This design was run with a modified .lib file in place of the original IHP SG13G2 PDK's. Gate delays, capacitances and power were changed (see the excerpt below), so these are not the results of the original IHP SG13G2. The PDK's .lef, .gds and wire RC files are unchanged.

<file path="config.mk">
export PLATFORM = ihp-sg13g2
export DESIGN_NAME = uart_tx_frame_scheduler_flat
export DESIGN_NICKNAME = d
export VERILOG_FILES = /design/src/rtl/uart_tx_frame_scheduler_pkg.sv /design/src/rtl/uart_tx_frame_scheduler_if.sv /design/src/rtl/uart_tx_frame_scheduler_rr_arb2.sv /design/src/rtl/uart_tx_frame_scheduler.sv /design/src/flat_wrapper.sv
export SDC_FILE = /design/constraint.sdc
export NUM_CORES = 1
export LEC_CHECK = 0
export BUFFER_PORTS_ARGS = -buffer_cell sg13g2_buf_2
export CAP_MARGIN = 20
export CORE_ASPECT_RATIO = 1.4
export CORE_MARGIN = 20
export CORE_UTILIZATION = 30
export CTS_BUF_LIST = sg13g2_buf_16
export DETAILED_ROUTE_END_ITERATION = 7
export GPL_TIMING_DRIVEN = 0
export HOLD_SLACK_MARGIN = 0.12
export LIB_FILES = /design/modified/sg13g2_stdcell_typ_1p20V_25C.lib
export PLACE_DENSITY_LB_ADDON = 0.1
export SYNTH_ARGS = -nofsm -noshare
export SYNTH_HDL_FRONTEND = slang
export SYNTH_SLANG_ARGS = --single-unit
</file>
<file path="constraint.sdc">
create_clock -name i_clk -period 0.8 [get_ports i_clk]
set_input_delay 0.08 -clock i_clk [delete_from_list [all_inputs] [get_ports i_clk]]
set_output_delay 0.08 -clock i_clk [all_outputs]
set_load 0.05 [all_outputs]
</file>
<file path="src/rtl/uart_tx_frame_scheduler_pkg.sv">
// Shared definitions for the UART TX frame scheduler.
//  - Default frame geometry and framing byte.
//  - FSM state encoding (3-bit).
//  - Byte-index width helper: wide enough to count 0..frame_bytes inclusive,
//    where index == frame_bytes selects the terminator.
package uart_tx_frame_scheduler_pkg;

  localparam int              DEF_PAYLOAD_BITS = 8;
  localparam int              DEF_FRAME_BYTES  = 3;
  localparam logic [7:0]      DEF_TERMINATOR   = 8'h0A;
  localparam int              DEF_BUSY_TIMEOUT = 16;

  typedef enum logic [2:0] {
    ST_IDLE    = 3'd0,
    ST_GRANT   = 3'd1,
    ST_SEND    = 3'd2,
    ST_WAIT_HI = 3'd3,
    ST_WAIT_LO = 3'd4
  } state_t;

  function automatic int idx_width(input int frame_bytes);
    return $clog2(frame_bytes + 1);
  endfunction

endpackage

</file>
<file path="src/rtl/uart_tx_frame_scheduler_if.sv">
// Bus bundle between the two frame sources, the scheduler and the uart_tx.
//  req0_* / req1_*  : frame offer (valid + data) and 1-cycle accept pulse
//  uart_tx_*        : start pulse, byte and busy flag of the shared transmitter
//  owner/active     : source of the frame in flight, frame-in-flight flag
//  frame_done       : 1-cycle pulse after the terminator completes
//  retry_err        : sticky busy-timeout flag
// Modports:
//  master : environment side (sources + transmitter)
//  slave  : the scheduler
interface uart_tx_frame_scheduler_if
  import uart_tx_frame_scheduler_pkg::*;
#(
  parameter int PAYLOAD_BITS = DEF_PAYLOAD_BITS,
  parameter int FRAME_BYTES  = DEF_FRAME_BYTES
);

  logic                                  req0_valid;
  logic [FRAME_BYTES*PAYLOAD_BITS-1:0]   req0_data;
  logic                                  req0_ready;
  logic                                  req1_valid;
  logic [FRAME_BYTES*PAYLOAD_BITS-1:0]   req1_data;
  logic                                  req1_ready;
  logic                                  uart_tx_en;
  logic [PAYLOAD_BITS-1:0]               uart_tx_data;
  logic                                  uart_tx_busy;
  logic                                  owner;
  logic                                  active;
  logic                                  frame_done;
  logic                                  retry_err;

  modport master (
    output req0_valid, req0_data, req1_valid, req1_data, uart_tx_busy,
    input  req0_ready, req1_ready, uart_tx_en, uart_tx_data,
           owner, active, frame_done, retry_err
  );

  modport slave (
    input  req0_valid, req0_data, req1_valid, req1_data, uart_tx_busy,
    output req0_ready, req1_ready, uart_tx_en, uart_tx_data,
           owner, active, frame_done, retry_err
  );

endinterface

</file>
<file path="src/rtl/uart_tx_frame_scheduler_rr_arb2.sv">
// Two-request round-robin arbiter (purely combinational).
//  req[1:0]    : request lines
//  last_grant  : index of the most recently served requester
//  grant[1:0]  : one-hot grant, zero when nothing requests
// A lone request always wins; on a tie the requester that was not served
// last wins. Reusable for the RX side.
module rr_arb2 (
  input  logic [1:0] req,
  input  logic       last_grant,
  output logic [1:0] grant
);

  // NOTE: combinational blocks assign every output a default first, so no
  // path through the case can leave a value held (which would infer a latch).
  always_comb begin
    grant = 2'b00;
    unique case (req)
      2'b01:   grant = 2'b01;
      2'b10:   grant = 2'b10;
      2'b11:   grant = last_grant ? 2'b01 : 2'b10;
      default: grant = 2'b00;
    endcase
  end

endmodule

</file>
<file path="src/rtl/uart_tx_frame_scheduler.sv">
// Shares one uart_tx between two frame sources (req0 telemetry, req1 command
// echo). An accepted frame is sent as FRAME_BYTES payload bytes, MSB byte
// first, followed by TERMINATOR. Frames are never interleaved.
// Ports:
//  i_clk     : system clock
//  i_resetn  : asynchronous active-low reset; abandons any frame in flight
//  bus       : slave side of uart_tx_frame_scheduler_if (sources, uart_tx,
//              status flags)
module uart_tx_frame_scheduler
  import uart_tx_frame_scheduler_pkg::*;
#(
  parameter int                      PAYLOAD_BITS = DEF_PAYLOAD_BITS,
  parameter int                      FRAME_BYTES  = DEF_FRAME_BYTES,
  parameter logic [PAYLOAD_BITS-1:0] TERMINATOR   = PAYLOAD_BITS'(DEF_TERMINATOR),
  parameter int                      BUSY_TIMEOUT = DEF_BUSY_TIMEOUT
) (
  input  logic                       i_clk,
  input  logic                       i_resetn,
  uart_tx_frame_scheduler_if.slave   bus
);

  localparam int IDX_W   = idx_width(FRAME_BYTES);
  localparam int CNT_W   = $clog2(BUSY_TIMEOUT + 1);
  localparam int FRAME_W = FRAME_BYTES * PAYLOAD_BITS;

  localparam logic [IDX_W-1:0] LAST_IDX = IDX_W'(FRAME_BYTES);
  localparam logic [CNT_W-1:0] TMO_LAST = CNT_W'(BUSY_TIMEOUT - 1);

  state_t                  state, state_next;
  logic [IDX_W-1:0]        idx;
  logic [FRAME_W-1:0]      shadow;
  logic                    owner;
  logic                    last_grant;
  logic [CNT_W-1:0]        tmo_cnt;
  logic                    retry_err;
  logic                    frame_done;
  logic [1:0]              grant;
  logic [PAYLOAD_BITS-1:0] cur_byte;
  logic                    in_frame;

  // FSM strobes
  logic take_req;    // IDLE -> GRANT: remember the winner
  logic load_frame;  // GRANT: capture frame into shadow
  logic start_byte;  // SEND: the en pulse itself
  logic next_byte;   // WAIT_LO done, more bytes to go
  logic retry;       // WAIT_HI timed out
  logic finish;      // terminator completed

  rr_arb2 u_arb (
    .req        ({bus.req1_valid, bus.req0_valid}),
    .last_grant (last_grant),
    .grant      (grant)
  );

  always_comb begin
    state_next = state;
    take_req   = 1'b0;
    load_frame = 1'b0;
    start_byte = 1'b0;
    next_byte  = 1'b0;
    retry      = 1'b0;
    finish     = 1'b0;
    unique case (state)
      ST_IDLE: begin
        if (grant != 2'b00 && !bus.uart_tx_busy) begin
          take_req   = 1'b1;
          state_next = ST_GRANT;
        end
      end
      ST_GRANT: begin
        load_frame = 1'b1;
        state_next = ST_SEND;
      end
      ST_SEND: begin
        // Hold the pulse back if the transmitter is still busy, so en is
        // never raised on top of busy.
        if (!bus.uart_tx_busy) begin
          start_byte = 1'b1;
          state_next = ST_WAIT_HI;
        end
      end
      ST_WAIT_HI: begin
        if (bus.uart_tx_busy) begin
          state_next = ST_WAIT_LO;
        end else if (tmo_cnt == TMO_LAST) begin
          retry      = 1'b1;
          state_next = ST_SEND;
        end
      end
      ST_WAIT_LO: begin
        if (!bus.uart_tx_busy) begin
          if (idx == LAST_IDX) begin
            finish     = 1'b1;
            state_next = ST_IDLE;
          end else begin
            next_byte  = 1'b1;
            state_next = ST_SEND;
          end
        end
      end
      default: state_next = ST_IDLE;
    endcase
  end

  // NOTE: sequential state is updated with non-blocking assignments so every
  // flop samples the pre-edge values of the others.
  always_ff @(posedge i_clk or negedge i_resetn) begin
    if (!i_resetn) state <= ST_IDLE;
    else           state <= state_next;
  end

  // NOTE: the shadow register is reset as well; it is only a few flops and
  // keeps uart_tx_data at zero out of reset without relying on gating alone.
  always_ff @(posedge i_clk or negedge i_resetn) begin
    if (!i_resetn) begin
      idx        <= '0;
      shadow     <= '0;
      owner      <= 1'b0;
      last_grant <= 1'b1;   // req0 wins the first tie
      tmo_cnt    <= '0;
      retry_err  <= 1'b0;
      frame_done <= 1'b0;
    end else begin
      frame_done <= finish;
      if (take_req)   owner <= grant[1];
      if (load_frame) begin
        shadow <= owner ? bus.req1_data : bus.req0_data;
        idx    <= '0;
      end
      if (next_byte)  idx <= idx + IDX_W'(1);
      if (start_byte)              tmo_cnt <= '0;
      else if (state == ST_WAIT_HI) tmo_cnt <= tmo_cnt + CNT_W'(1);
      if (retry)      retry_err  <= 1'b1;
      if (finish)     last_grant <= owner;
    end
  end

  // Byte mux: index 0 is the most significant payload byte; the index one
  // past the payload selects the terminator.
  always_comb begin
    cur_byte = TERMINATOR;
    for (int i = 0; i < FRAME_BYTES; i++) begin
      if (idx == IDX_W'(i)) cur_byte = shadow[(FRAME_BYTES-1-i)*PAYLOAD_BITS +: PAYLOAD_BITS];
    end
  end

  assign in_frame = (state == ST_SEND) || (state == ST_WAIT_HI) || (state == ST_WAIT_LO);

  assign bus.uart_tx_en   = start_byte;
  assign bus.uart_tx_data = in_frame ? cur_byte : '0;
  assign bus.req0_ready   = (state == ST_GRANT) && !owner;
  assign bus.req1_ready   = (state == ST_GRANT) &&  owner;
  assign bus.owner        = owner;
  assign bus.active       = (state != ST_IDLE);
  assign bus.frame_done   = frame_done;
  assign bus.retry_err    = retry_err;

endmodule

</file>
<file path="src/flat_wrapper.sv">
// flat-port wrapper written by rule: the top's interface ports become plain ports
module uart_tx_frame_scheduler_flat import uart_tx_frame_scheduler_pkg::*;
#(
  parameter int                      PAYLOAD_BITS = DEF_PAYLOAD_BITS,
  parameter int                      FRAME_BYTES  = DEF_FRAME_BYTES,
  parameter logic [PAYLOAD_BITS-1:0] TERMINATOR   = PAYLOAD_BITS'(DEF_TERMINATOR),
  parameter int                      BUSY_TIMEOUT = DEF_BUSY_TIMEOUT
)
  (i_clk, i_resetn, bus_req0_valid, bus_req0_data, bus_req1_valid, bus_req1_data, bus_uart_tx_busy, bus_req0_ready, bus_req1_ready, bus_uart_tx_en, bus_uart_tx_data, bus_owner, bus_active, bus_frame_done, bus_retry_err);
  uart_tx_frame_scheduler_if #(.PAYLOAD_BITS(PAYLOAD_BITS), .FRAME_BYTES(FRAME_BYTES)) bus_i ();
  input  logic i_clk;
  input  logic i_resetn;
  input wire logic [$bits(bus_i.req0_valid)-1:0] bus_req0_valid;
  input wire logic [$bits(bus_i.req0_data)-1:0] bus_req0_data;
  input wire logic [$bits(bus_i.req1_valid)-1:0] bus_req1_valid;
  input wire logic [$bits(bus_i.req1_data)-1:0] bus_req1_data;
  input wire logic [$bits(bus_i.uart_tx_busy)-1:0] bus_uart_tx_busy;
  output wire logic [$bits(bus_i.req0_ready)-1:0] bus_req0_ready;
  output wire logic [$bits(bus_i.req1_ready)-1:0] bus_req1_ready;
  output wire logic [$bits(bus_i.uart_tx_en)-1:0] bus_uart_tx_en;
  output wire logic [$bits(bus_i.uart_tx_data)-1:0] bus_uart_tx_data;
  output wire logic [$bits(bus_i.owner)-1:0] bus_owner;
  output wire logic [$bits(bus_i.active)-1:0] bus_active;
  output wire logic [$bits(bus_i.frame_done)-1:0] bus_frame_done;
  output wire logic [$bits(bus_i.retry_err)-1:0] bus_retry_err;
  assign bus_i.req0_valid = bus_req0_valid;
  assign bus_i.req0_data = bus_req0_data;
  assign bus_i.req1_valid = bus_req1_valid;
  assign bus_i.req1_data = bus_req1_data;
  assign bus_i.uart_tx_busy = bus_uart_tx_busy;
  assign bus_req0_ready = bus_i.req0_ready;
  assign bus_req1_ready = bus_i.req1_ready;
  assign bus_uart_tx_en = bus_i.uart_tx_en;
  assign bus_uart_tx_data = bus_i.uart_tx_data;
  assign bus_owner = bus_i.owner;
  assign bus_active = bus_i.active;
  assign bus_frame_done = bus_i.frame_done;
  assign bus_retry_err = bus_i.retry_err;
  uart_tx_frame_scheduler #(.PAYLOAD_BITS(PAYLOAD_BITS), .FRAME_BYTES(FRAME_BYTES), .TERMINATOR(TERMINATOR), .BUSY_TIMEOUT(BUSY_TIMEOUT)) u_core (.i_clk(i_clk), .i_resetn(i_resetn), .bus(bus_i));
endmodule
</file>
<file path="ihp-sg13g2_excerpts/config.mk">
# Excerpt of ihp-sg13g2/config.mk
# A value set with ?= is a default, which the design's own settings replace.
export DONT_USE_CELLS += \
sg13g2_lgcp_1 \
sg13g2_sighold \
sg13g2_slgcp_1 \
sg13g2_dfrbp_2
export CORE_MARGIN ?= 17.5
export PLACE_DENSITY ?= 0.65
export MIN_ROUTING_LAYER    ?= Metal2
export MAX_ROUTING_LAYER    ?= Metal5
</file>
<file path="ihp-sg13g2_excerpts/tech.lef">
# Excerpt of ihp-sg13g2/lef/sg13g2_tech.lef
LAYER Metal2
  TYPE ROUTING ;
  DIRECTION VERTICAL ;
  PITCH 0.48 ;
  WIDTH 0.20 ;
END Metal2
LAYER Metal3
  TYPE ROUTING ;
  DIRECTION HORIZONTAL ;
  PITCH 0.42 ;
  WIDTH 0.20 ;
END Metal3
LAYER Metal4
  TYPE ROUTING ;
  DIRECTION VERTICAL ;
  PITCH 0.48 ;
  WIDTH 0.20 ;
END Metal4
LAYER Metal5
  TYPE ROUTING ;
  DIRECTION HORIZONTAL ;
  PITCH 0.42 ;
  WIDTH 0.20 ;
END Metal5
# Excerpt of ihp-sg13g2/lef/sg13g2_stdcell.lef
SITE CoreSite
  CLASS CORE ;
  SIZE 0.48 BY 3.78 ;
END CoreSite
</file>
<file path="ihp-sg13g2_excerpts/setRC.tcl">
# Excerpt of ihp-sg13g2/setRC.tcl
# Resistance in kohm and capacitance in pF, per um of wire. Final timing uses extracted values instead.
set_layer_rc -layer Metal2 -resistance 2.53519E-03 -capacitance 1.69121E-04
set_layer_rc -layer Metal3 -resistance 1.54329E-03 -capacitance 1.82832E-04
set_layer_rc -layer Metal4 -resistance 6.31424E-04 -capacitance 1.66454E-04
set_layer_rc -layer Metal5 -resistance 6.84051E-04 -capacitance 8.57431E-05
set_wire_rc -signal -resistance 2.07259E-03 -capacitance 1.73072E-04
set_wire_rc -clock -resistance 2.48603E-03 -capacitance 1.44812E-04
</file>
<file path="ihp-sg13g2_excerpts/modified/cells.lib">
/* modified .lib (not the original values) */
/* An excerpt, not the whole library; the values are the modified ones that the flow read. It holds,
   for a selection of cell families, the type with the most instances after synthesis (run 1). Some
   cells of the worst setup path after synthesis (run 1) are included. Delay tables are given for
   some arcs of that path, cut to the rows and columns near its slews and loads. Further tables are
   examples, with their first few index points only. Everything else is left out. */
/* /design/modified/sg13g2_stdcell_typ_1p20V_25C.lib (modified) */
library (sg13g2_stdcell_typ_1p20V_25C) {
  delay_model : table_lookup;
  capacitive_load_unit (1,pf);
  leakage_power_unit : "1pW";
  time_unit : "1ns";
  voltage_unit : "1V";
  nom_voltage : 1.2;
  power_lut_template (POWER_7x7ds1) {
    variable_1 : input_transition_time;
    variable_2 : total_output_net_capacitance;
  }
  lu_table_template (TIMING_DELAY_7x7ds1) {
    variable_1 : input_net_transition;
    variable_2 : total_output_net_capacitance;
  }
  power_lut_template (passive_POWER_7x1ds1) {
    variable_1 : input_transition_time;
  }
  cell (sg13g2_a22oi_1) {
    area : 10.8486;
    cell_leakage_power : 79.153;
    pin (Y) {
      direction : "output";
      function : "!((A1*A2)+(B1*B2))";
      timing () {
        related_pin : "A1";
        timing_sense : negative_unate;
        timing_type : combinational;
        cell_rise (TIMING_DELAY_7x7ds1) {
          index_1 ("0.0186, 0.0966");
          index_2 ("0.001, 0.0234, 0.039");
          values ( \
            "0.0297414, 0.102053, 0.151658", \
            "0.0451154, 0.120371, 0.170181" \
          );
        }
      }
    }
    pin (A1) {
      direction : "input";
      capacitance : 0.00232771;
      rise_capacitance : 0.00231043;
      fall_capacitance : 0.00234499;
    }
    pin (A2) {
      direction : "input";
      capacitance : 0.00232177;
      rise_capacitance : 0.0023603;
      fall_capacitance : 0.00228325;
    }
    pin (B1) {
      direction : "input";
      capacitance : 0.0022784;
      rise_capacitance : 0.00238129;
      fall_capacitance : 0.00217553;
    }
    pin (B2) {
      direction : "input";
      capacitance : 0.00226154;
      rise_capacitance : 0.00230909;
      fall_capacitance : 0.002214;
    }
  }
  cell (sg13g2_and2_1) {
    area : 9.072;
    cell_leakage_power : 57.7962;
    pin (X) {
      direction : "output";
      function : "(A*B)";
      timing () {
        related_pin : "A";
        timing_sense : positive_unate;
        timing_type : combinational;
        cell_rise (TIMING_DELAY_7x7ds1) {
          index_1 ("0.0186, 0.0966");
          index_2 ("0.001, 0.0234, 0.039");
          values ( \
            "0.0503861, 0.102662, 0.135877", \
            "0.0748503, 0.127866, 0.161023" \
          );
        }
      }
    }
    pin (A) {
      direction : "input";
      capacitance : 0.00241543;
      rise_capacitance : 0.00241715;
      fall_capacitance : 0.0024137;
    }
    pin (B) {
      direction : "input";
      capacitance : 0.00240931;
      rise_capacitance : 0.00246002;
      fall_capacitance : 0.0023586;
    }
  }
  cell (sg13g2_buf_4) {
    area : 14.5152;
    cell_leakage_power : 236.148;
    pin (X) {
      direction : "output";
      function : "A";
      timing () {
        related_pin : "A";
        timing_sense : positive_unate;
        timing_type : combinational;
        cell_rise (TIMING_DELAY_7x7ds1) {
          index_1 ("0.0186, 0.0966, 0.174, 0.3294");
          index_2 ("0.001, 0.0936");
          values ( \
            "0.0396831, 0.0820243", \
            "0.0630347, 0.106038", \
            "0.0795586, 0.123947", \
            "0.104169, 0.151562" \
          );
        }
      }
    }
    pin (A) {
      direction : "input";
      capacitance : 0.00333193;
      rise_capacitance : 0.00347328;
      fall_capacitance : 0.0031906;
    }
  }
  cell (sg13g2_dfrbpq_1) {
    area : 48.9888;
    cell_leakage_power : 275.679;
    pin (Q) {
      direction : "output";
      function : "IQ";
      timing () {
        related_pin : "CLK";
        timing_sense : non_unate;
        timing_type : rising_edge;
        cell_rise (TIMING_DELAY_7x7ds1) {
          index_1 ("0.0186, 0.0966");
          index_2 ("0.0234, 0.039, 0.0648");
          values ( \
            "0.186107, 0.222492, 0.282863", \
            "0.21815, 0.254633, 0.314703" \
          );
        }
      }
    }
    pin (CLK) {
      direction : "input";
      capacitance : 0.00204956;
      rise_capacitance : 0.00219732;
      fall_capacitance : 0.00187718;
      internal_power () {
        rise_power (passive_POWER_7x1ds1) {
          index_1 ("0.0186, 0.0966, 0.174");
          values ( \
            "0.022425, 0.0216408, 0.0216944" \
          );
        }
      }
    }
    pin (D) {
      direction : "input";
      capacitance : 0.00105052;
      rise_capacitance : 0.00104305;
      fall_capacitance : 0.00105799;
    }
    pin (RESET_B) {
      direction : "input";
      capacitance : 0.00376413;
      rise_capacitance : 0.00377148;
      fall_capacitance : 0.003758;
    }
    ff (IQ,IQN) {
      clear : "RESET_B'";
      clocked_on : "CLK";
      next_state : "D";
    }
  }
  cell (sg13g2_inv_1) {
    area : 5.4432;
    cell_leakage_power : 35.9118;
    pin (Y) {
      direction : "output";
      function : "!(A)";
      timing () {
        related_pin : "A";
        timing_sense : negative_unate;
        timing_type : combinational;
        cell_fall (TIMING_DELAY_7x7ds1) {
          index_1 ("0.0186, 0.0966");
          index_2 ("0.001, 0.0234");
          values ( \
            "0.0178954, 0.0649334", \
            "0.0357158, 0.106065" \
          );
        }
      }
    }
    pin (A) {
      direction : "input";
      capacitance : 0.00217926;
      rise_capacitance : 0.00221859;
      fall_capacitance : 0.00213994;
    }
  }
  cell (sg13g2_mux2_1) {
    area : 18.144;
    cell_leakage_power : 125.633;
    pin (X) {
      direction : "output";
      function : "(!S*A0)+(S*A1)";
      timing () {
        related_pin : "A0";
        timing_sense : positive_unate;
        timing_type : combinational;
        cell_rise (TIMING_DELAY_7x7ds1) {
          index_1 ("0.0186, 0.0966");
          index_2 ("0.001, 0.0234, 0.039");
          values ( \
            "0.06221, 0.117818, 0.152772", \
            "0.0901744, 0.146045, 0.181074" \
          );
        }
      }
      internal_power () {
        related_pin : "S";
        rise_power (POWER_7x7ds1) {
          index_1 ("0.0186, 0.0966");
          index_2 ("0.001, 0.0234");
          values ( \
            "0.0129798, 0.013524", \
            "0.0128492, 0.0133658" \
          );
        }
      }
    }
    pin (A0) {
      direction : "input";
      capacitance : 0.00286397;
      rise_capacitance : 0.0029077;
      fall_capacitance : 0.00282022;
    }
    pin (A1) {
      direction : "input";
      capacitance : 0.00297115;
      rise_capacitance : 0.00301471;
      fall_capacitance : 0.00292759;
    }
    pin (S) {
      direction : "input";
      capacitance : 0.00520182;
      rise_capacitance : 0.00524949;
      fall_capacitance : 0.00515415;
    }
  }
  cell (sg13g2_nand3_1) {
    area : 9.072;
    cell_leakage_power : 65.3886;
    pin (Y) {
      direction : "output";
      function : "!(A*B*C)";
      timing () {
        related_pin : "A";
        timing_sense : negative_unate;
        timing_type : combinational;
        cell_rise (TIMING_DELAY_7x7ds1) {
          index_1 ("0.0186, 0.0966");
          index_2 ("0.001, 0.0234, 0.039");
          values ( \
            "0.0161397, 0.0563139, 0.0835544", \
            "0.0310553, 0.0833918, 0.111508" \
          );
        }
      }
    }
    pin (A) {
      direction : "input";
      capacitance : 0.00195824;
      rise_capacitance : 0.0019827;
      fall_capacitance : 0.00193378;
    }
    pin (B) {
      direction : "input";
      capacitance : 0.00204645;
      rise_capacitance : 0.00211814;
      fall_capacitance : 0.00197477;
    }
    pin (C) {
      direction : "input";
      capacitance : 0.00202584;
      rise_capacitance : 0.00210817;
      fall_capacitance : 0.0019435;
    }
  }
  cell (sg13g2_nor2_1) {
    area : 7.2576;
    cell_leakage_power : 48.0956;
    pin (Y) {
      direction : "output";
      function : "!(A+B)";
      timing () {
        related_pin : "A";
        timing_sense : negative_unate;
        timing_type : combinational;
        cell_rise (TIMING_DELAY_7x7ds1) {
          index_1 ("0.0186, 0.0966");
          index_2 ("0.0234, 0.039, 0.0648, 0.108");
          values ( \
            "0.131417, 0.199649, 0.312268, 0.500901", \
            "0.15507, 0.223532, 0.336607, 0.525478" \
          );
        }
      }
    }
    pin (A) {
      direction : "input";
      capacitance : 0.00294946;
      rise_capacitance : 0.00292181;
      fall_capacitance : 0.0029771;
    }
    pin (B) {
      direction : "input";
      capacitance : 0.00283149;
      rise_capacitance : 0.00290299;
      fall_capacitance : 0.00275998;
    }
  }
  cell (sg13g2_o21ai_1) {
    area : 9.072;
    cell_leakage_power : 54.4552;
    pin (Y) {
      direction : "output";
      function : "!((A1+A2)*B1)";
      timing () {
        related_pin : "A1";
        timing_sense : negative_unate;
        timing_type : combinational;
        cell_rise (TIMING_DELAY_7x7ds1) {
          index_1 ("0.0186, 0.0966, 0.174");
          index_2 ("0.001, 0.0234");
          values ( \
            "0.0501311, 0.16772", \
            "0.0715112, 0.192024", \
            "0.085413, 0.212824" \
          );
        }
      }
      internal_power () {
        related_pin : "B1";
        rise_power (POWER_7x7ds1) {
          index_1 ("0.0186, 0.0966");
          index_2 ("0.001, 0.0234");
          values ( \
            "0.00184697, 0.00240706", \
            "0.00167971, 0.00214965" \
          );
        }
      }
    }
    pin (A1) {
      direction : "input";
      capacitance : 0.00252866;
      rise_capacitance : 0.00259813;
      fall_capacitance : 0.00245919;
    }
    pin (A2) {
      direction : "input";
      capacitance : 0.00250545;
      rise_capacitance : 0.00264566;
      fall_capacitance : 0.00236525;
    }
    pin (B1) {
      direction : "input";
      capacitance : 0.00240722;
      rise_capacitance : 0.00247472;
      fall_capacitance : 0.00233973;
    }
  }
  cell (sg13g2_or4_1) {
    area : 14.5152;
    cell_leakage_power : 83.153;
    pin (X) {
      direction : "output";
      function : "(A+B+C+D)";
      timing () {
        related_pin : "A";
        timing_sense : positive_unate;
        timing_type : combinational;
        cell_rise (TIMING_DELAY_7x7ds1) {
          index_1 ("0.0186, 0.0966, 0.174");
          index_2 ("0.001, 0.0234");
          values ( \
            "0.0385035, 0.0781989", \
            "0.0630591, 0.102667", \
            "0.0800274, 0.12034" \
          );
        }
      }
    }
    pin (A) {
      direction : "input";
      capacitance : 0.00225143;
      rise_capacitance : 0.00226289;
      fall_capacitance : 0.00223997;
    }
    pin (B) {
      direction : "input";
      capacitance : 0.00217252;
      rise_capacitance : 0.00220306;
      fall_capacitance : 0.00214199;
    }
    pin (C) {
      direction : "input";
      capacitance : 0.00214402;
      rise_capacitance : 0.00218837;
      fall_capacitance : 0.00209968;
    }
    pin (D) {
      direction : "input";
      capacitance : 0.00207259;
      rise_capacitance : 0.00216332;
      fall_capacitance : 0.00198187;
    }
  }
}
</file>
# results with the modified .lib
# Word-level counts from Yosys, hierarchy flattened
# Cells that the tools add are included.
# op_classes
add_sub_neg	2
n_eq_ne	15
muxes	32
n_reduce_logical	14
# op_table
cell	n
8-bit 2-to-1 mux	4
24-bit 2-to-1 mux	1
3-bit 2-to-1 mux	5
3-bit one-hot mux with 5 select lines	1
1-bit 2-to-1 mux	14
5-bit 2-to-1 mux	2
2-bit == test, second input constant	4
2-bit 2-to-1 mux	4
3-bit by 2-bit == test with 1-bit output, second input constant	2
2-bit one-hot mux with 3 select lines	1
2-bit nonzero test	3
5-bit by 1-bit adder with 5-bit output, second input constant	1
5-bit by 4-bit == test with 1-bit output, second input constant	1
2-bit by 1-bit == test with 1-bit output, second input constant	2
2-bit != test, second input constant	2
4-bit AND reduction	1
3-bit by 1-bit == test with 1-bit output, second input constant	1
3-bit == test, second input constant	1
1-bit logical AND	3
3-bit logical NOT	1
3-bit by 2-bit != test with 1-bit output, second input constant	1
3-bit nonzero test	1
2-bit by 1-bit adder with 2-bit output, second input constant	1
1-bit logical NOT	2
other kinds (3)	4
# totals
ff_bits	38
input_bits	53
elab_cells	71

# Logic depth before layout (Yosys ltp)
# Gate-level depths: netlist (run 1).
# logic_depth
ltp_word	6
depth_mapped	5
mapped_depth_nobuf	3

# Cells and area by module
# A second synthesis (run 1) with hierarchy kept.
# hier_totals
hier_cells	187
hier_area_um2	3782.8
# modules_own_cells
module	n_inst	cells_per_inst	area_per_inst_um2	seq_area_each_um2
uart_tx_frame_scheduler	1	183	3750.1	1861.6
rr_arb2	1	4	32.7	0.0

# Least setup slack after synthesis (run 1)
# OpenSTA, ideal clock, no wires.
# synth_path
path_type	register to output
startpoint	register u_core.owner, in the netlist u_core.bus.owner
endpoint	output bus_req1_ready
t_arrival_ns	0.704
required_ns	0.720
slack_ns	0.016
path_stages_with_launch	5
path_buffers	2
path_cell_list	dfrbpq_1 buf_4 buf_4 inv_1 nor2_1
# synth_between
elab_chain_len	1
# synth_lines
item	line	source
start: declaration	uart_tx_frame_scheduler.sv:32	logic owner;
start signal: assignment	uart_tx_frame_scheduler.sv:125	if (take_req) owner <= grant[1];
1-bit logical AND	uart_tx_frame_scheduler.sv:152	assign bus.req1_ready = (state == ST_GRANT) && owner;
end: declaration	flat_wrapper.sv:19	output wire logic [$bits(bus_i.req1_ready)-1:0] bus_req1_ready;
# No other way between the ends.

# Worst setup path in the final report (run 1)
# layout_path
startpoint	register u_core.state[2]
endpoint	output bus_uart_tx_data[3]
# layout_between
elab_chain_len	4
# layout_lines
item	line	source
start: declaration	uart_tx_frame_scheduler.sv:29	state_t state, state_next;
start signal: assignment	uart_tx_frame_scheduler.sv:109	else state <= state_next;
3-bit by 2-bit == test with 1-bit output	uart_tx_frame_scheduler.sv:147	assign in_frame = (state == ST_SEND) || (state == ST_WAIT_HI) || (state == ST_WAIT_LO);
1-bit logical OR	uart_tx_frame_scheduler.sv:147	
1-bit logical OR *	uart_tx_frame_scheduler.sv:147	
8-bit 2-to-1 mux *	uart_tx_frame_scheduler.sv:150	assign bus.uart_tx_data = in_frame ? cur_byte : '0;
end: declaration	flat_wrapper.sv:21	output wire logic [$bits(bus_i.uart_tx_data)-1:0] bus_uart_tx_data;
# Mark *: on every way between the ends. The rest lies on a longest branch, timed or not.

# The excerpt's cells in the synthesized netlist (run 1)
# synth_cells_by_type
cell	n	total_area_um2
mux2_1	56	1016.1
dfrbpq_1	38	1861.6
o21ai_1	13	117.9
nor2_1	9	65.3
nand3_1	8	72.6
a22oi_1	7	75.9
buf_4	6	87.1
inv_1	6	32.7
or4_1	2	29.0
and2_1	1	9.1
types not in the excerpt (19)	46	479.0
all cells	192	3846.3

# Worst setup path after synthesis (run 1), arc by arc
# OpenSTA, ideal clock, no wires.
# synth_path_start
path_type	register to output
launch_clock_arrival_ns	0.0000
# synth_arcs
cell	pins	edges	input_slew_ns	load_pF	arc_delay_ns	out_arrival_ns
dfrbpq_1	CLK to Q	rise to rise	0.0000	0.0535	0.2487	0.2487
buf_4	A to X	rise to rise	0.1878	0.0384	0.0998	0.3485
buf_4	A to X	rise to rise	0.0341	0.0471	0.0655	0.4140
inv_1	A to Y	rise to fall	0.0354	0.0081	0.0383	0.4523
nor2_1	A to Y	fall to rise	0.0306	0.0500	0.2514	0.7037
# synth_capture
t_arrival_ns	0.7037
required_ns	0.7200
slack_ns	0.0163

# results with the modified .lib
==> results.json, run 1 <==
{
  "r2r_start": "u_core.bus.owner$_DFFE_PN0P_",
  "ir_drop_v": 0.0231,
  "grt_pass1_vias": 1864,
  "place.gp.congestion": 0.557,
  "numPortBuffers": 67,
  "fin_cells": 298,
  "finalSetupViolations": 0,
  "cts_tree": "built",
  "cp_common_cell": "buf_4",
  "clk_pin_slew_ns": 0.01,
  "path_cells": "buf_8, buf_2, nand2b_2, mux2_2, buf_4, a221oi_1, buf_4",
  "p_leak_nw": 206,
  "yosysMostFrequentCell": "mux2_1",
  "insertedDiodeCount": 0,
  "fin_nets": 351,
  "dp_slack_ns": -0.0934,
  "die_x_um": 136,
  "hold_viol_final": 0,
  "drt_wl_total_mm": 9.11,
  "dp_hpwl_mm": 7.29,
  "avgViaCountPerCell": 5.80,
  "core_area_um2": 12300,
  "design_power_total_mw": 16.6,
  "start_util_pct": 31.3,
  "cts_buffers": 9,
  "setup_tns_ns": 0,
  "worstMarginPinSlew_ns": 0.148,
  "powerDensity_nw_per_um2": 3200,
  "via_count": 1728,
  "die_h_um": 174,
  "netlist.area_leader.share_pct": 48.4,
  "synth_common_cells": "mux2_1, dfrbpq_1, o21ai_1, nor2_1, nand3_1",
  "crit_path_max_incr_delay_ns": 0.16,
  "hp-start": "bus_req0_valid",
  "cts.sinks": 38,
  "crit_start": "u_core.state[2]$_DFFE_PN0P_",
  "netlist_area_um2": 3850,
  "grt_max_degree": 9,
  "ys_seq_area_share_pct": 48.4,
  "max-cap-violations": 0,
  "postLayoutSetupSlackWorst_ns": 0.0439,
  "drv_slew": 0,
  "yosysTopAreaCell": "dfrbpq_1",
  "synth_seq_cells": 38,
  "rsz0062_at_grt": "false",
  "avgSynthCellArea_um2": 20.0,
  "skew_ns": 0.000691,
  "netlist-cell-type-count": 29,
  "cts-root-buf": "buf_16",
  "rows": 34,
  "drt-pass1-iter-count": 4,
  "area_delta_synth_final_pct": 34.9,
  "period_needed_ns": 0.756,
  "crit_family": "buffers and inverters",
  "synthFlopType": "dfrbpq_1",
  "worstSetupEndpointType": "primary output",
  "synth_top_cells_by_area": "dfrbpq_1, mux2_1, o21ai_1",
  "dp.cells": 277,
  "max_slew_margin_pct": 94.1,
  "syn_nets": 245,
  "drv_fanout": 0,
  "ant_nets": 0,
  "ys_warn_count": 1,
  "crit_buf_inv": 4,
  "critical_path_class": "reg2out",
  "drive_gt1_share_pct": 34.2,
  "overflow": 0,
  "status": "finished clean",
  "track_usage_pct": 5.53,
  "antenna_found_initial": 0,
  "path_max_fanout": 8,
  "io_pins": 68,
  "startpoint_type": "flop",
  "synth_cells": 192,
  "die_area_um2": 23600,
  "dr.first_iter.drc_count": 81,
  "insertion_delay_ns": 0.08,
  "grt_pass1_wl_mm": 13.7,
  "cp_data_arrival_time_ns": 0.68,
  "whs_ns": 0.136,
  "cts_max_level": 3,
  "remaining_drc_errors": 0,
  "nFillCells": 749,
  "fin_crit_sh_pct": 94.5,
  "slowest_stage": "dfrbpq_2",
  "min_path_type": "in2reg",
  "clock_path_buffers": 2,
  "clock.fmax_mhz": 1320,
  "tap_cells": 0,
  "required_ns": 0.72,
  "routedWlPerCell_um": 30.6
}
==> final timing paths <==
path,cells after the start,endpoint,slack (ns)
worst min-delay path,4,u_core.bus.owner$_DFFE_PN0P_,0.14
worst min register to register,1,u_core.bus.retry_err$_DFFE_PN0P_,0.22
min in group asynchronous,2,u_core.state[1]$_DFFE_PN0P_,0.21
worst max register to register,5,u_core.shadow[1]$_DFFE_PN0P_,0.05
worst max-delay path,7,bus_uart_tx_data[3],0.04
max in group asynchronous,3,u_core.shadow[15]$_DFFE_PN0P_,0.39
==> sequential cells by signal, indices dropped and copies added (netlist names) <==
signal	flops
u_core.bus.frame_done	1
u_core.shadow	24
u_core.bus.owner	1
u_core.bus.retry_err	1
u_core.last_grant	1
u_core.idx	2
u_core.tmo_cnt	5
u_core.state	3
==> cell usage in the layout, fill, tap and decap left out, drive strengths merged <==
cell / n
nor4: 5
nand3: 8
or3: 1
o21ai: 13
a21oi: 5
or4: 2
nand3b: 1
nor3: 1
and2: 1
nor2b: 7
mux2: 56
buf: 115
inv: 8
nand2: 5
nor2: 10
a21o: 2
dlygate4sd3: 2
nand4: 3
a221oi: 2
dfrbpq: 38
or2: 2
nand2b: 4
a22oi: 7
==> stage by stage <==
| step | area (um2) | util, % |
|---|---|---|
| after floorplan | 3850 | - |
| after global placement | 4450 | 36.3 |
| after detailed placement | 4580 | 37.3 |
| after CTS | 5140 | 41.9 |
| after global routing | 5190 | 42.3 |
| final | 5190 | 42.3 |
==> metal layers <==
metal	routed length (um)	GRT usage (%)
Metal5	15	0
Metal4	91	0.0193
Metal3	3840	8.70
Metal2	5170	13.9
==> layout make-up <==
class	instances	area [um2]	share of cell area, %
inverter	6	32.7	0.630
clock inverter	2	10.9	0.210
timing repair buffer	95	907	17.5
buffer	13	165	3.18
sequential	38	1870	36.0
multi-input combinational	135	1800	34.7
clock buffer	9	408	7.87
==> where the power goes <==
part,switching (mW),internal (mW)
Combinational,1.88,3.05
Sequential,0.317,7.54
Clock,0.560,3.27
==> cells by family (layout without fill, tap and decap cells) <==
| family | count (synthesis) | after routing | synth area share, % |
|---|---|---|---|
| AO/OA/AOI/OAI | 29 | 29 | 7.64 |
| AND/OR/NAND/NOR | 50 | 50 | 12.5 |
| flip-flops | 38 | 38 | 48.4 |
| multiplexers | 56 | 56 | 26.4 |
| buffers and inverters | 19 | 125 | 5.00 |
==> worst reg2reg max path: stages (launching register included) <==
cell and delay, ns:
dfrbpq_1 0.14, buf_4 0.07, buf_4 0.06, buf_1 0.13, mux2_1 0.16, mux2_1 0.09
==> what timing repair did <==
| item | 4_1_cts | 5_1_grt |
|---|---|---|
| endpoints found under the setup margin | 24 | 10 |
| pin swaps | 0 | 1 |
| hold buffers | 2 | 0 |
| setup buffers | 7 | 1 |
| gates resized for setup | 12 | 8 |
| hold endpoints to repair | 2 | 0 |
Note: power is estimated with default switching activity, not from simulation.
==> inputs of run 2 (changes only) <==
==> constraint.sdc (replaced) <==
create_clock -name i_clk -period 1 [get_ports i_clk]
set_input_delay 0.1 -clock i_clk [delete_from_list [all_inputs] [get_ports i_clk]]
set_output_delay 0.1 -clock i_clk [all_outputs]
set_load 0.05 [all_outputs]
# results with the modified .lib
==> run 2 against run 1 <==
  * Power decreased by 22%
  * First-iteration DRC count fell by 7.4%
  * Largest power group unchanged
  * Sequential power shrank 20%
  * Combinational power down 28%
  * Setup slack better by 0.066 ns
  * Critical path depth decreased by 1
  * Flip-flop and latch count stayed put
  * Hold slack got worse by 0.0066 ns
  * Highest routed layer is now Metal4
  * Via count fell by 3.1%
==> results.json, run 2 (synthesis gave the netlist of run 1 again) <==
{
  "status": "finished clean",
  "finalSetupViolations": 0,
  "largest_reg_flops": 24,
  "cp_data_arrival_time_ns": 0.79,
  "grt_max_degree": 9,
  "hold_depth": 3,
  "final_common_cell": "buf_2",
  "critical_path_class": "reg2out",
  "core_area_um2": 12300,
  "cts_setup_buffers": 0,
  "start_util_pct": 31.3,
  "overflow": 0,
  "grt_pass1_wl_mm": 13.5,
  "cts-root-buf": "buf_16",
  "reg.largest.list": "u_core.shadow (24), u_core.tmo_cnt (5), u_core.state (3)",
  "drv_fanout": 0,
  "rsz0062_at_grt": "false",
  "r2r_start": "u_core.state[1]$_DFFE_PN0P_",
  "avgViaCountPerCell": 5.79,
  "rr_worst_depth": 7,
  "min_path_type": "in2reg",
  "p_leak_nw": 207,
  "clk_pin_slew_ns": 0.01,
  "crit_buf_inv": 3,
  "place.gp.congestion": 0.557,
  "hold_viol_final": 0,
  "fin_nets": 342,
  "layout_common_cells": "buf_2, mux2_1, dfrbpq_1, buf_1, o21ai_1",
  "switching_share_pct": 16.7,
  "cts_buffers": 9,
  "remaining_drc_errors": 0,
  "routedWlPerCell_um": 31.0,
  "slowest_stage": "mux2_1",
  "period_needed_ns": 0.890,
  "max_slew_margin_pct": 94.0,
  "rows": 34,
  "fin_cells": 289,
  "area_delta_synth_final_pct": 30.6,
  "max-cap-violations": 0,
  "fin_crit_sh_pct": 89.0,
  "setup_tns_ns": 0,
  "path_max_fanout": 8,
  "cts_tree": "built",
  "insertedDiodeCount": 0,
  "drt-pass1-iter-count": 4,
  "p_seq_share_pct": 48.7,
  "crit_family": "buffers and inverters",
  "track_usage_pct": 5.45,
  "required_ns": 0.90,
  "power_switching_mw": 2.16,
  "worstSetupEndpointType": "primary output",
  "io_pins": 68,
  "via_count": 1674,
  "dp_hpwl_mm": 7.29,
  "clock.fmax_mhz": 1120,
  "clock_path_buffers": 2,
  "whs_ns": 0.129,
  "antenna_found_initial": 0,
  "drv_slew": 0,
  "dr.first_iter.drc_count": 75,
  "dp.cells": 277,
  "insertion_delay_ns": 0.08,
  "grt_pass1_vias": 1831,
  "clkPwrFrac_pct": 23.7,
  "p_comb_share_pct": 27.6,
  "cts_max_level": 3,
  "worstMarginPinSlew_ns": 0.149,
  "skew_ns": 0.00243,
  "die_x_um": 136,
  "numPortBuffers": 67,
  "startpoint_type": "flop",
  "ant_nets": 0,
  "hp-start": "bus_req1_valid",
  "cts.sinks": 38,
  "internal_power_mw": 10.7,
  "tap_cells": 0,
  "crit_path_max_incr_delay_ns": 0.18,
  "die_area_um2": 23600,
  "die_h_um": 174,
  "ff2ff_setup_slack_ns": 0.11,
  "path_cells": "buf_8, buf_1, nand2b_2, mux2_1, nor2_1, buf_2",
  "drive_gt1_share_pct": 31.5,
  "reg2reg_to": "u_core.shadow[1]$_DFFE_PN0P_",
  "drt_wl_total_mm": 8.97,
  "largest-register": "u_core.shadow",
  "hold_path_end": "u_core.bus.owner$_DFFE_PN0P_",
  "powerDensity_nw_per_um2": 2570,
  "ir_drop_v": 0.0225
}
[run 2: cell count changes in the layout (fill, tap and decap cells not counted)]
| cell | previous run | this run |
|---|---|---|
| buf_4 | 16 | 6 |
| buf_2 | 67 | 71 |
| dfrbpq_1 | 36 | 38 |
| dfrbpq_2 | 2 | 0 |
| buf_1 | 21 | 20 |
| buf_8 | 2 | 1 |
| dlygate4sd3_1 | 2 | 1 |
| mux2_1 | 55 | 56 |
| mux2_2 | 1 | 0 |
| nor2_1 | 8 | 9 |
| nor2_2 | 2 | 1 |
[run 2: cell type report]
class                   instances  area (um2)
inverters                       6        32.7
clock inverters                 2        10.9
flip-flops and latches         38        1860
plain buffers                  13         160
repair buffers                 86         757
clock buffers                   9         408
multi-input cells             135        1790
fillers                       764        7250
[run 2: what timing repair did]
item,in CTS,in global routing
hold buffers,1,0
endpoints found under the hold margin,1,0
gates resized for setup,0,1
endpoints found under the setup margin,0,2
[run 2: worst register-to-register path, stage delays in order (launching register included)]
cell      delay [ns]
dfrbpq_1        0.19
nor2_2          0.05
nand2_1         0.02
buf_4           0.05
buf_1           0.12
buf_4           0.08
buf_1           0.12
mux2_1          0.15
[run 2: power groups by stage]
stage	registers (mW)	logic, mW	clock network, mW
2_1_floorplan	6.24	2.55	0
3_3_place_gp	6.30	3.44	0
3_5_place_dp	6.30	3.59	0
4_1_cts	6.29	3.60	3.09
5_1_grt	6.34	3.81	3.15
6_report	6.28	3.56	3.06
[run 2: metal layers]
| metal | share of wire (%) | track usage, % | wire length [um] | vias up |
|---|---|---|---|---|
| Metal4 | 1.4 | 0 | 123 | 0 |
| Metal1 | - | - | - | 918 |
| Metal2 | 56 | 13.6 | 5020 | 733 |
| Metal5 | 0 | 0 | 0 | - |
| Metal3 | 43 | 8.68 | 3830 | 23 |
[run 2: worst max-delay path by stage]
stage                                            start                            to  slack [ns]  cells past startpoint
after floorplan           u_core.bus.owner$_DFFE_PN0P_                bus_req1_ready        0.20                      4
final                      u_core.state[2]$_DFFE_PN0P_           bus_uart_tx_data[0]        0.11                      6
after CTS                  u_core.state[1]$_DFFE_PN0P_                bus_req1_ready        0.04                      8
after global placement     u_core.state[2]$_DFFE_PN0P_           bus_uart_tx_data[0]        0.26                      5
after detailed placement   u_core.state[1]$_DFFE_PN0P_  u_core.shadow[2]$_DFFE_PN0P_        0.11                      7
after global routing       u_core.state[1]$_DFFE_PN0P_  u_core.shadow[1]$_DFFE_PN0P_        0.04                      7
[run 2: metrics by stage]
stage	util, %	power [mW]	setup slack [ns]	instance area (um2)
after CTS	40.9	13.0	0.0410	5020
after global placement	36.3	9.74	0.259	4450
after detailed placement	37.3	9.89	0.107	4580
final	40.9	12.9	0.110	5020
after global routing	40.9	13.3	0.0416	5020
after floorplan	-	8.79	0.196	3850
